`config.mk`:
```
export PLATFORM = ihp-sg13g2
export DESIGN_NAME = echo_detector_flat
export DESIGN_NICKNAME = d
export VERILOG_FILES = /design/src/rtl/echo_detector_if.sv /design/src/rtl/echo_detector.sv /design/src/flat_wrapper.sv
export SDC_FILE = /design/constraint.sdc
export NUM_CORES = 1
export LEC_CHECK = 0
export ABC_AREA = 0
export BUFFER_PORTS_ARGS = -buffer_cell sg13g2_buf_2
export CAP_MARGIN = 20
export CORE_UTILIZATION = 45
export DETAILED_ROUTE_END_ITERATION = 6
export PLACE_DENSITY = 0.66
export SYNTH_ARGS = -nofsm -noshare
export SYNTH_HDL_FRONTEND = slang
export SYNTH_SLANG_ARGS = --single-unit
```
`constraint.sdc`:
```
create_clock -name gclk -period 1.2 [get_ports gclk]
set_input_delay 0.3 -clock gclk [delete_from_list [all_inputs] [get_ports gclk]]
set_output_delay 0.3 -clock gclk [all_outputs]
set_load 0.01 [all_outputs]
```
`src/rtl/echo_detector_if.sv`:
```
// Echo detector bus: burst start, TUSS comparator
// inputs and the TOF / presence results.
interface echo_detector_if #(
  parameter int TOF_W = 16
);
  logic             detect_en;
  logic             out_3;
  logic             out_4;
  logic             busy;
  logic             tof_valid;
  logic [TOF_W-1:0] tof;
  logic             miss;
  logic             detected;

  modport master (
    output detect_en,
    output out_3,
    output out_4,
    input  busy,
    input  tof_valid,
    input  tof,
    input  miss,
    input  detected
  );

  modport slave (
    input  detect_en,
    input  out_3,
    input  out_4,
    output busy,
    output tof_valid,
    output tof,
    output miss,
    output detected
  );
endinterface

```
`src/rtl/echo_detector.sv`:
```
// Echo qualification: blanking, debounced TOF capture
// and multi-burst confirmation of object presence.
module echo_detector #(
  parameter int BLANK_CYC  = 2000,
  parameter int WINDOW_CYC = 60000,
  parameter int DEB_CYC    = 8,
  parameter int CONFIRM_N  = 3,
  parameter int TOF_W      = 16
) (
  input logic             gclk,
  input logic             rstn,
  echo_detector_if.slave  bus
);

  localparam int BW = $clog2(BLANK_CYC + 1);
  localparam int DW = $clog2(DEB_CYC + 1);
  localparam int CW = $clog2(CONFIRM_N + 1);

  typedef enum logic [1:0] {
    IDLE,
    BLANK,
    LISTEN,
    DONE
  } state_t;

  state_t           state, state_n;
  logic [1:0]       sync3, sync4;
  logic             s3, s4;
  logic [BW-1:0]    blank_cnt, blank_n;
  logic [TOF_W-1:0] win_cnt, win_n;
  logic [DW-1:0]    deb_cnt, deb_n;
  logic             seen3, seen_n;
  logic [TOF_W-1:0] run_start, start_n;
  logic             armed, armed_n;
  logic [TOF_W-1:0] tof_r, tof_n;
  logic             hit_r, hit_n;
  logic [CW-1:0]    hit_cnt, cnt_n;
  logic             det_r, det_n;

  logic             run_seen;
  logic [DW-1:0]    deb_inc;
  logic [TOF_W-1:0] start_c;
  logic             good;

  assign s3 = sync3[1];
  assign s4 = sync4[1];

  always_ff @(posedge gclk) begin
    if (rstn) begin
      sync3     <= '0;
      sync4     <= '0;
      state     <= IDLE;
      blank_cnt <= '0;
      win_cnt   <= '0;
      deb_cnt   <= '0;
      seen3     <= 1'b0;
      run_start <= '0;
      armed     <= 1'b0;
      tof_r     <= '0;
      hit_r     <= 1'b0;
      hit_cnt   <= '0;
      det_r     <= 1'b0;
    end else begin
      sync3     <= {sync3[0], bus.out_3};
      sync4     <= {sync4[0], bus.out_4};
      state     <= state_n;
      blank_cnt <= blank_n;
      win_cnt   <= win_n;
      deb_cnt   <= deb_n;
      seen3     <= seen_n;
      run_start <= start_n;
      armed     <= armed_n;
      tof_r     <= tof_n;
      hit_r     <= hit_n;
      hit_cnt   <= cnt_n;
      det_r     <= det_n;
    end
  end

  always_comb begin
    state_n  = state;
    blank_n  = blank_cnt;
    win_n    = win_cnt;
    deb_n    = deb_cnt;
    seen_n   = seen3;
    start_n  = run_start;
    armed_n  = armed;
    tof_n    = tof_r;
    hit_n    = hit_r;
    cnt_n    = hit_cnt;
    det_n    = det_r;
    good     = 1'b0;
    run_seen = (deb_cnt == '0) ? s3 : (seen3 | s3);
    deb_inc  = deb_cnt + DW'(1);
    start_c  = (deb_cnt == '0) ? win_cnt : run_start;
    unique case (state)
      IDLE: begin
        if (bus.detect_en) begin
          state_n = BLANK;
          blank_n = '0;
        end
      end
      BLANK: begin
        if (blank_cnt == BW'(BLANK_CYC - 1)) begin
          state_n = LISTEN;
          win_n   = '0;
          deb_n   = '0;
          seen_n  = 1'b0;
          armed_n = 1'b1;
        end else begin
          blank_n = blank_cnt + BW'(1);
        end
      end
      LISTEN: begin
        win_n = win_cnt + TOF_W'(1);
        if (!s4) begin
          deb_n   = '0;
          seen_n  = 1'b0;
          armed_n = 1'b1;
        end else if (armed) begin
          if (deb_inc == DW'(DEB_CYC)) begin
            deb_n  = '0;
            seen_n = 1'b0;
            if (run_seen) begin
              good  = 1'b1;
              tof_n = start_c;
            end else begin
              // noise run: wait for s4 low before re-arming
              armed_n = 1'b0;
            end
          end else begin
            deb_n   = deb_inc;
            seen_n  = run_seen;
            start_n = start_c;
          end
        end
        if (good || win_cnt == TOF_W'(WINDOW_CYC - 1)) begin
          state_n = DONE;
          hit_n   = good;
          if (good) begin
            if (hit_cnt != CW'(CONFIRM_N))
              cnt_n = hit_cnt + CW'(1);
            det_n = (cnt_n == CW'(CONFIRM_N));
          end else begin
            cnt_n = '0;
            det_n = 1'b0;
          end
        end
      end
      DONE: begin
        state_n = IDLE;
      end
    endcase
  end

  assign bus.busy      = (state != IDLE);
  assign bus.tof_valid = (state == DONE) && hit_r;
  assign bus.miss      = (state == DONE) && !hit_r;
  assign bus.tof       = tof_r;
  assign bus.detected  = det_r;

endmodule

```
`src/flat_wrapper.sv`:
```
// flat-port wrapper written by rule: the top's interface ports become plain ports
module echo_detector_flat 
#(
  parameter int BLANK_CYC  = 2000,
  parameter int WINDOW_CYC = 60000,
  parameter int DEB_CYC    = 8,
  parameter int CONFIRM_N  = 3,
  parameter int TOF_W      = 16
)
  (gclk, rstn, bus_detect_en, bus_out_3, bus_out_4, bus_busy, bus_tof_valid, bus_tof, bus_miss, bus_detected);
  echo_detector_if #(.TOF_W(TOF_W)) bus_i ();
  input logic gclk;
  input logic rstn;
  input wire logic [$bits(bus_i.detect_en)-1:0] bus_detect_en;
  input wire logic [$bits(bus_i.out_3)-1:0] bus_out_3;
  input wire logic [$bits(bus_i.out_4)-1:0] bus_out_4;
  output wire logic [$bits(bus_i.busy)-1:0] bus_busy;
  output wire logic [$bits(bus_i.tof_valid)-1:0] bus_tof_valid;
  output wire logic [$bits(bus_i.tof)-1:0] bus_tof;
  output wire logic [$bits(bus_i.miss)-1:0] bus_miss;
  output wire logic [$bits(bus_i.detected)-1:0] bus_detected;
  assign bus_i.detect_en = bus_detect_en;
  assign bus_i.out_3 = bus_out_3;
  assign bus_i.out_4 = bus_out_4;
  assign bus_busy = bus_i.busy;
  assign bus_tof_valid = bus_i.tof_valid;
  assign bus_tof = bus_i.tof;
  assign bus_miss = bus_i.miss;
  assign bus_detected = bus_i.detected;
  echo_detector #(.BLANK_CYC(BLANK_CYC), .WINDOW_CYC(WINDOW_CYC), .DEB_CYC(DEB_CYC), .CONFIRM_N(CONFIRM_N), .TOF_W(TOF_W)) u_core (.gclk(gclk), .rstn(rstn), .bus(bus_i));
endmodule
```
Word level (Yosys, flattened, before mapping)
Index checks and enable logic that the tools add are counted.
- bits in registers: 75
- add/subtract/negate cells: 4
- equal/unequal tests: 13
- muxes and demuxes: 37
- bitwise operators: 2
- reductions and logical operators: 16
- operators by type and width (kind ; count):
    $mux 16 ; 2
    $pmux 16 s2 ; 1
    $mux 11 ; 2
    $pmux 11 s2 ; 1
    $add 16x1->16 const B ; 1
    $eq 16x16->1 const B ; 1
    $mux 2 ; 8
    $mux 4 ; 4
    $mux 1 ; 15
    $add 11x1->11 const B ; 1
    $eq 11x11->1 const B ; 1
    $reduce_and 3->1 ; 3
    $pmux 2 s4 ; 1
    $pmux 4 s2 ; 1
    $eq 2x2->1 const B ; 3
    $ne 2x2->1 const B ; 3
    $reduce_bool 2->1 ; 3
    $reduce_and 5->1 ; 1
    $add 4x1->4 const B ; 1
    $eq 4x4->1 const B ; 1
    $logic_not 4->1 ; 1
    $ne 2x1->1 const B ; 2
    $pmux 1 s2 ; 2
    $reduce_and 2->1 ; 2
    other kinds (10) ; 11

Longest topological paths before layout
Gate-level depths: netlist of the first run.
- depth in word-level cells: 12
- gate-level depth with buffers: 7
- gate-level depth less buffers: 5

Least setup slack after synthesis of the first run
No wires, ideal clock.
- kind: register to register
- start: register u_core.state[1]
- end: register u_core.tof_r[12] (netlist: u_core.bus.tof[12])
- library setup time: 126 ps
- data arrival time: 1043 ps
- slack: 31 ps
- stages on the path, launching flop included: 8
- path buffers: 2
- clock period less this slack: 1169 ps
- cells stage by stage: dfrbpq_1 > nor2b_2 > nand3_1 > or4_1 > buf_4 > buf_4 > nor2_1 > nor3_1
- cells in the longest elaborated chain, start to end: 2
- RTL lines (element ; line ; RTL):
    start, declared ; echo_detector.sv:26 ; state_t state, state_n;
    start signal, assigned ; echo_detector.sv:66 ; state <= state_n;
    $eq 2x2->1 ; echo_detector.sv:96 ; unique case (state)
    $reduce_and 5->1 (no source line) ; - ;
    end signal, assigned ; echo_detector.sv:73 ; tof_r <= tof_n;
    end, declared ; echo_detector.sv:35 ; logic [TOF_W-1:0] tof_r, tof_n;
Every way passes these cells.
A chain may end at the register's enable or synchronous reset.

Final worst setup path of the first run
- start: register u_core.blank_cnt[3]
- end: register u_core.win_cnt[12]
- cells in the longest elaborated chain, start to end: 3
- RTL lines (element ; line ; RTL):
    start, declared ; echo_detector.sv:29 ; logic [BW-1:0] blank_cnt, blank_n;
    start signal, assigned ; echo_detector.sv:67 ; blank_cnt <= blank_n;
    $eq 11x11->1 ; echo_detector.sv:104 ; if (blank_cnt == BW'(BLANK_CYC - 1)) begin
    $ne 2x1->1 (no source line) ; - ;
    $reduce_and 2->1 (no source line) ; - ;
    end signal, assigned ; echo_detector.sv:68 ; win_cnt <= win_n;
    end, declared ; echo_detector.sv:30 ; logic [TOF_W-1:0] win_cnt, win_n;
Every way passes these cells.

==> run_results.csv, run 1 <==
group,metric,value,unit
die,dieArea,25300,µm²
placed_design,place_area,8040,µm²
global_routing,grt_pass1_vias,3391,
global_routing,grt_pass1_wl,20100,µm
cells_and_area,n_fill_cell,823,
die,die_h,159,µm
route,wl,12300,µm
placed_design,portBuffers,24,
run_status,status,"finished, violations left",
run_status,failed_checks,"fanout limit, setup timing",
timing,max_slew.worst_pin.slew,0.194,ns
cells_and_area,drive_gt1_frac,0.217,
timing,period_share,1.02,
cells_and_area,syn_to_final_growth,28.5,%
clock_network,root_buffer,"buf_4",
timing,drv_slew,0,
cells_and_area,final_cell_area,8880,µm²
placed_design,place_inst,560,
clock_network,htree_levels,4,
route,antenna_left,0,
synth,avgSynthCellArea,16.5,µm²
synth,ys_seq_elements,75,
synth,synth_compound_area_frac,0.117,
clock_network,holdBufCountCts,0,
placed_design,routabilityCongestion,0.459,
cells_and_area,insertedDiodeCount,0,
cells_and_area,nNetsFinal,597,
clock_network,cts_tree,"done",
synth,synth_xor_area_frac,0.0105,
die,die_w,159,µm
critical_path,critPathRequiredTime,1.41,ns
power,vdd_drop_max,0.0151,V
clock_network,clockBufferDepth,2,
run,maxCapViolations,0,
route,vias,3308,
clock_network,clk_latency,0.34,ns
global_routing,grt_use_total,0.0678,
clock_network,clock_sinks,75,
critical_path,ff2ff_path_depth,7,
placed_design,dp_slack,-0.00161,ns
synth,muxShareOfSynthArea,0.0341,
critical_path,reg2reg_to,"u_core.win_cnt[12]",
timing,rsz0062_at_grt,"true",
synth,synth_comb_area_leader,"simple AND/OR/NAND/NOR gates",
route,drc,0,
synth,synth-simple-area-share,0.264,
synth,synth_area_leaders,"dfrbpq_1 (53%), a21oi_1 (6.4%), nor2_1 (5.8%), nand2_1 (5.3%), mux2_1 (3.4%)",
cells_and_area,final_util,0.595,
global_routing,grt_start_max_net_pins,17,
synth,synthesis.area,6910,µm²
critical_path,end_kind,"register",
timing,post-route-min-period,1.23,ns
critical_path,cp_cell_sequence,"nand4_1, nor4_2, buf_2, a21o_1, buf_2, nand4_1, a21oi_1",
critical_path,startpoint,"u_core.blank_cnt[3]",
power,pwr_density_cell,584,nW/µm²
clock_network,cts_buffers,17,
die,start_util,0.463,
critical_path,rrSetupSlack,-0.03,ns
synth,synth_seq_area_share,0.532,
timing,finClkSkew,0.00797,ns
timing,setup_tns,-0.0374,ns
synth,synthDominantCellAreaShare,0.532,
critical_path,cp_slowest_stage_delay,0.20,ns
critical_path,crit_path_max_fanout,5,
die,fp.coreArea,14900,µm²
placed_design,dp_hpwl,9060,µm
synth,yosys_warnings,1,
die,io_pins,25,
global_routing,grt_overflow_total,0,
power,leakagePower,0.418,µW
global_routing,antenna_found_initial,0,
timing,slew_headroom,0.923,
die,nWellTaps,0,
critical_path,crit_end,"u_core.win_cnt[12]",
worst_hold_path,hold_path_class,"input pin to register",
route,firstDrtPassIters,4,
timing,drv_fanout,1,
synth,synth_cell_types,35,
route,wl_per_cell,20.7,µm
cells_and_area,fin_cells,595,
critical_path,critPathLaunchType,"register",
die,rows,32,
synth,synth_top_area_cell,"dfrbpq_1",
clock_network,cts.reportedPaths.clkPinSlew,0.03,ns
synth,syn-instance-count,419,
route,via_per_inst,5.56,
timing,hold_violations,0,
critical_path,arrival,1.43,ns
timing,max_freq,815,MHz
critical_path,slowest_stage,"dfrbpq_1",
critical_path,worstSetupPathType,"register to register",
route,drtIter0Drc,203,
timing,setup_violations,3,
critical_path,regToRegStartpoint,"u_core.blank_cnt[3]",
timing,layout_setup_ws,-0.0267,ns
Yosys cell counts (all sizes together):
| cell | instances |
|---|---|
| a21o | 5 |
| a21oi | 51 |
| a22oi | 3 |
| and2 | 6 |
| and3 | 3 |
| and4 | 5 |
| buf | 25 |
| dfrbpq | 75 |
| inv | 12 |
| mux2 | 13 |
| nand2 | 50 |
| nand2b | 4 |
| nand3 | 9 |
| nand3b | 8 |
| nand4 | 14 |
| nor2 | 56 |
| nor2b | 12 |
| nor3 | 21 |
| nor4 | 4 |
| o21ai | 26 |
| or2 | 1 |
| or3 | 6 |
| or4 | 4 |
| tiehi | 1 |
| xnor2 | 1 |
| xor2 | 4 |
cells by family after synthesis:
kind of cell | after synthesis
other cells | 1
flops | 75
compound gates | 85
buf+inv | 37
mux | 13
simple gates | 203
xor+xnor | 5
stage by stage:
| step | hold slack (ns) | total power, µW |
|---|---|---|
| 2_1_floorplan | 0.246 | 3500 |
| 5_1_grt | 0.0964 | 5360 |
| 4_1_cts | 0.105 | 5220 |
| 3_3_place_gp | 0.253 | 3540 |
| 6_report | 0.125 | 5190 |
| 3_5_place_dp | 0.259 | 3540 |
state kept, by name, indices dropped and copies added (netlist names), 2 cells and up:
register and flops:
u_core.win_cnt 16, u_core.sync3 2, u_core.run_start 16, u_core.sync4 2, u_core.hit_cnt 2, u_core.state 2
u_core.deb_cnt 4, u_core.blank_cnt 11, u_core.bus.tof 16
repair_timing:
action / CTS / global route
setup endpoints to repair: 11 / 60
pin swaps: 2 / 41
setup buffers: 0 / 13
gates resized for setup: 2 / 66
area by class of cell:
cell class,instances,area (µm²),area share
sequential,75,3680,0.414
multi-input combinational,306,3140,0.354
clock inverter,5,27.2,0.00307
inverter,12,65.3,0.00736
timing repair buffer,105,1030,0.116
tie,75,544,0.0613
clock buffer,17,392,0.0441
critical path, delay by kind of cell (launching register included):
family | cells | cell delay, ns
AO/OA/AOI/OAI | 2 | 0.24
buffers and inverters | 2 | 0.24
flip-flops | 1 | 0.20
AND/OR/NAND/NOR | 3 | 0.41
how the worst min path moves through the flow:
stage,cells after the start,startpoint,to
floorplan,1,u_core.sync3[0],u_core.sync3[1]
global placement,1,u_core.sync4[0],u_core.sync4[1]
detailed placement,1,u_core.sync4[0],u_core.sync4[1]
CTS,2,bus_out_4,u_core.sync4[0]
global route,2,bus_out_3,u_core.sync3[0]
finish,2,bus_out_4,u_core.sync4[0]
report_power, final:
group          switching, µW  total, µW  internal [µW]
Sequential              4.79       3400           3390
Clock                    652       1670           1020
Combinational           86.7        122           35.5
cells in the final DEF, fill, tap and decap left out, drive strengths merged, types with 5 or more instances in the layout:
master | synthesis | layout
buf | 25 | 122
tiehi | 1 | 75
dfrbpq | 75 | 75
nor2 | 56 | 56
a21oi | 51 | 51
nand2 | 50 | 50
o21ai | 26 | 26
nor3 | 21 | 21
inv | 12 | 17
nand4 | 14 | 14
mux2 | 13 | 13
nor2b | 12 | 12
nand3 | 9 | 9
nand3b | 8 | 8
and2 | 6 | 6
or3 | 6 | 6
a21o | 5 | 5
and4 | 5 | 5
per-layer routing:
metal	track usage	wire (µm)	up-vias
Metal5	0	0	-
Metal4	0.000535	396	0
Metal3	0.101	5000	79
Metal2	0.179	6940	1435
Metal1	-	-	1794
(Power assumes the default switching activity.)
==> run 2: changes to the inputs <==
Settings changed: PLACE_DENSITY 0.66 to default.
Clock period 1.2 ns to 1.4 ns, I/O delays scaled along.
==> run 2 against run 1 <==
Against the previous run:
- the flow finishes with violations (fanout limit)
- core utilization decreased by 4.0 points
- register-to-register slack improved by 0.07 ns
- sequential power fell by 14%
- die area is the same
- clock power fell by 14%
- fmax shrank 9.5%
- count of clock-buffer cells in the layout did not move
- sequential share of layout area grew 3.0 points
- critical path depth stayed put
- critical path type unchanged
- largest cell class unchanged
==> run_results.csv, run 2 (synthesis gave the netlist of run 1 again) <==
group,metric,value,unit
run_status,status,"finished, violations left",
run_status,failed_checks,"fanout limit",
route,wl,11700,µm
cells_and_area,insertedDiodeCount,0,
timing,max_slew.worst_pin.slew,0.301,ns
die,dieArea,25300,µm²
cells_and_area,nNetsFinal,566,
route,vias,3195,
clock_network,root_buffer,"buf_4",
power,p_total,4450,µW
clock_network,cts_tree,"done",
timing,max_freq,738,MHz
critical_path,crit_path_max_fanout,6,
die,io_pins,25,
critical_path,worstSetupPathType,"register to register",
die,rows,32,
clock_network,cts.reportedPaths.clkPinSlew,0.03,ns
cells_and_area,mostFrequentLayoutCell,"tiehi",
route,drc,0,
global_routing,grt_pass1_wl,19900,µm
route,drtIter0Drc,140,
die,die_h,159,µm
timing,period_share,0.968,
timing,slew_headroom,0.880,
clock_network,clockBufferDepth,2,
placed_design,dp_hpwl,8870,µm
run,maxCapViolations,0,
clock_network,holdBufCountCts,0,
die,nWellTaps,0,
placed_design,dp_slack,0.0734,ns
timing,setup_violations,0,
global_routing,grt_overflow_total,0,
cells_and_area,syn_to_final_growth,19.9,%
cells_and_area,drive_gt1_frac,0.119,
placed_design,portBuffers,24,
die,start_util,0.463,
global_routing,grt_use_total,0.0662,
clock_network,clk_latency,0.33,ns
route,via_per_inst,5.66,
global_routing,antenna_found_initial,0,
cells_and_area,final_cell_area,8280,µm²
clock_network,clock_sinks,75,
timing,drv_fanout,1,
critical_path,critPathRequiredTime,1.60,ns
clock_network,htree_levels,4,
critical_path,critPathLaunchType,"register",
global_routing,grt_start_max_net_pins,17,
power,vdd_drop_max,0.00717,V
die,die_w,159,µm
timing,layout_setup_ws,0.0446,ns
route,antenna_left,0,
worst_hold_path,holdPathStages,2,
power,pwr_density_cell,537,nW/µm²
global_routing,grt_pass1_vias,3302,
route,firstDrtPassIters,4,
timing,drv_slew,0,
critical_path,arrival,1.56,ns
die,fp.coreArea,14900,µm²
power,leakagePower,0.443,µW
critical_path,rrSetupSlack,0.04,ns
timing,hold_violations,0,
critical_path,ff2ff_path_depth,7,
cells_and_area,n_fill_cell,849,
placed_design,place_area,7830,µm²
timing,finClkSkew,0.00414,ns
placed_design,routabilityCongestion,0.463,
timing,post-route-min-period,1.36,ns
cells_and_area,final_cell_mix,"tiehi (75), dfrbpq_1 (73), nor2_1 (55)",
route,wl_per_cell,20.8,µm
worst_hold_path,hold_path_class,"input pin to register",
clock_network,cts_buffers,17,
critical_path,end_kind,"register",
==> run 2: changes by cell type in the layout (fill, tap and decap cells not counted), moves of 8 or more <==
cell	delta
buf_1	-11
buf_2	-8
nor2_1	+23
nor3_2	-11
nor3_1	+11
buf_8	-8
nor2_2	-23
==> run 2: worst paths after layout <==
check                                         end                 from
worst max-delay path            u_core.win_cnt[2]  u_core.blank_cnt[3]
worst min-delay path              u_core.sync3[0]            bus_out_3
worst max register to register  u_core.win_cnt[2]  u_core.blank_cnt[3]
worst min register to register    u_core.sync3[1]      u_core.sync3[0]
==> run 2: per-layer routing <==
metal | vias to the layer above | GRT usage | wire length [µm] | part of all wire
Metal5 | - | 0 | 0 | 0
Metal1 | 1722 | - | - | -
Metal2 | 1421 | 0.175 | 6360 | 0.54
Metal4 | 0 | 0 | 335 | 0.029
Metal3 | 52 | 0.0991 | 5040 | 0.43
==> run 2: repair_timing <==
item / 4_1_cts / 5_1_grt
setup buffers: 0 / 2
setup endpoints to repair: 0 / 25
gates resized for setup: 0 / 9
==> run 2: stage by stage <==
| stage | instances | setup TNS [ns] | hold WS [ns] | utilization |
|---|---|---|---|---|
| floorplan | 493 | 0 | 0.246 | - |
| global placement | 540 | 0 | 0.256 | 0.525 |
| detailed placement | 540 | 0 | 0.257 | 0.525 |
| CTS | 562 | 0 | 0.161 | 0.553 |
| global route | 564 | -0.363 | 0.142 | 0.555 |
| finish | 564 | 0 | 0.171 | 0.555 |
==> run 2: where the power goes <==
group          switching [µW]  internal (µW)  total [µW]
sequential               5.35           2910        2910
combinational            69.3           25.2        94.6
clock                     571            871        1440
==> run 2: layout make-up <==
| class | count | area, µm² | area share |
|---|---|---|---|
| clock buffer | 17 | 392 | 0.0473 |
| clock inverter | 5 | 27.2 | 0.00329 |
| multi-input combinational | 306 | 2940 | 0.355 |
| sequential | 75 | 3680 | 0.444 |
| tie | 75 | 544 | 0.0657 |
| inverter | 12 | 65.3 | 0.00789 |
| timing repair buffer | 74 | 631 | 0.0762 |
==> run 2: critical path: stages (launching register included) <==
cell      delay, ns
dfrbpq_2       0.21
nand4_1        0.14
buf_2          0.12
nor4_2         0.21
buf_2          0.14
a21o_1         0.18
buf_1          0.16
a21oi_1        0.06
==> run 3: changes to the inputs <==
Settings changed: RECOVER_POWER from default to 50, TNS_END_PERCENT from default to 100.
==> run 3 against run 2 <==
Against the previous run:
- the run still ends with fanout limit unresolved
- final cell count unchanged
- flip-flop and latch count unchanged
- first-iteration DRC count increased by 23%
- combinational power decreased by 0.6%
- register-to-register slack about the same
- die area unchanged
- design area decreased by 0.39%
- clock skew about the same
- clock power about the same
- via count increased by 0.41%
- wire length decreased by 0.32%
==> run_results.csv, run 3 (synthesis gave the netlist of run 1 again) <==
group,metric,value,unit
global_routing,antenna_found_initial,0,
route,drc,0,
timing,hold_violations,0,
placed_design,dp_hpwl,8870,µm
power,vdd_drop_max,0.00722,V
clock_network,htree_levels,4,
critical_path,ff2ff_path_depth,7,
power,leakagePower,0.442,µW
die,die_h,159,µm
clock_network,clockBufferDepth,2,
cells_and_area,mostFrequentLayoutCell,"tiehi",
timing,setup_tns,0,ns
route,firstDrtPassIters,4,
cells_and_area,n_fill_cell,856,
cells_and_area,drive_gt1_frac,0.0869,
global_routing,use_metal3,0.0991,
timing,finClkSkew,0.00416,ns
cells_and_area,regArea,3680,µm²
critical_path,regToRegStartpoint,"u_core.blank_cnt[3]",
die,nWellTaps,0,
timing,drv_fanout,1,
route,antenna_left,0,
timing,holdWs,0.169,ns
timing,setup_violations,0,
critical_path,worstSetupPathType,"register to register",
die,start_util,0.463,
power,pwr_density_cell,540,nW/µm²
cells_and_area,multi_input_area,2940,µm²
route,wl,11700,µm
timing,max_freq,738,MHz
timing,layout_setup_ws,0.0448,ns
run_status,failed_checks,"fanout limit",
run,maxCapViolations,0,
worst_hold_path,hold_path_class,"input pin to register",
clock_network,holdBufCountCts,0,
route,drtIter0Drc,172,
global_routing,grt_start_max_net_pins,17,
route,wl_per_cell,20.7,µm
worst_hold_path,hold-path-endpoint,"u_core.sync3[0]",
die,die_w,159,µm
clock_network,cts.reportedPaths.clkPinSlew,0.03,ns
die,dieArea,25300,µm²
clock_network,root_buffer,"buf_4",
global_routing,grt_use_total,0.0662,
critical_path,critPathLaunchType,"register",
placed_design,portBuffers,24,
cells_and_area,syn_to_final_growth,19.4,%
clock_network,cts_tree,"done",
run_status,status,"finished, violations left",
placed_design,dp_slack,0.0734,ns
critical_path,crit_path_max_fanout,6,
global_routing,grtUsagemetal2,0.175,
cells_and_area,final_util,0.553,
timing,period_share,0.968,
die,rows,32,
cells_and_area,nNetsFinal,566,
clock_network,cts_buffers,17,
power,p_total,4450,µW
route,vias,3208,
worst_hold_path,holdPathStages,2,
placed_design,routabilityCongestion,0.463,
critical_path,startpoint,"u_core.blank_cnt[3]",
die,fp.coreArea,14900,µm²
critical_path,end_kind,"register",
worst_hold_path,min_from,"bus_out_3",
cells_and_area,insertedDiodeCount,0,
timing,drv_slew,0,
global_routing,busiest_layer,"Metal2",
clock_network,clock_sinks,75,
global_routing,use_metal4,0,
global_routing,grt_overflow_total,0,
cells_and_area,final_cell_mix,"tiehi (75), dfrbpq_1 (73), nor2_1 (55)",
critical_path,reg2reg_to,"u_core.win_cnt[2]",
critical_path,critPathRequiredTime,1.60,ns
global_routing,grt_pass1_vias,3302,
die,io_pins,25,
clock_network,clk_latency,0.33,ns
critical_path,rrSetupSlack,0.04,ns
timing,max_slew.worst_pin.slew,0.301,ns
timing,post-route-min-period,1.36,ns
route,via_per_inst,5.69,
critical_path,arrival,1.56,ns
global_routing,grt_pass1_wl,19900,µm
timing,slew_headroom,0.880,
## run 3: changes by cell type in the layout (fill, tap and decap cells not counted)
cell   before  now
buf_1      36   54
buf_2      35   17
## run 3: power by group
| group | switching, µW | internal (µW) | total (µW) |
|---|---|---|---|
| Clock | 573 | 871 | 1440 |
| Combinational | 69.0 | 24.9 | 94.0 |
| Sequential | 5.46 | 2910 | 2910 |
| Total | 648 | 3800 | 4450 |
## run 3: layout make-up
cell class | count | share of cell area
clock buffers | 17 | 0.0475
clock inverters | 5 | 0.00330
inverters | 12 | 0.00792
multi-input cells | 306 | 0.357
flip-flops and latches | 75 | 0.446
tie cells | 75 | 0.0660
repair buffers | 74 | 0.0726
## run 3: worst max-delay path: stages (launching register included)
cell	delay [ns]
dfrbpq_2	0.21
nand4_1	0.14
buf_2	0.12
nor4_2	0.21
buf_2	0.14
a21o_1	0.18
buf_1	0.16
a21oi_1	0.06
## run 3: what timing repair did
action,in CTS,in global routing
endpoints found under the setup margin,0,25
setup buffers,0,2
gates resized for setup,0,9
## run 3: how the worst max path moves through the flow
stage                         end  slack (ns)  depth (start not counted)
5_1_grt         u_core.win_cnt[2]       -0.05                          7
2_1_floorplan  u_core.bus.tof[12]        0.23                          7
4_1_cts         u_core.win_cnt[5]        0.05                          6
3_3_place_gp    u_core.win_cnt[4]        0.13                          6
3_5_place_dp    u_core.win_cnt[4]        0.07                          6
6_report        u_core.win_cnt[2]        0.04                          7
## run 3: layer usage
layer,up-vias,routed length [µm]
Metal5,-,0
Metal4,0,335
Metal3,59,5030
Metal2,1427,6330
Metal1,1722,-
## run 3: per-stage QoR
| step | instance area (µm²) | instances |
|---|---|---|
| floorplan | 7450 | 493 |
| global placement | 7830 | 540 |
| detailed placement | 7830 | 540 |
| CTS | 8250 | 562 |
| global route | 8250 | 564 |
| finish | 8250 | 564 |
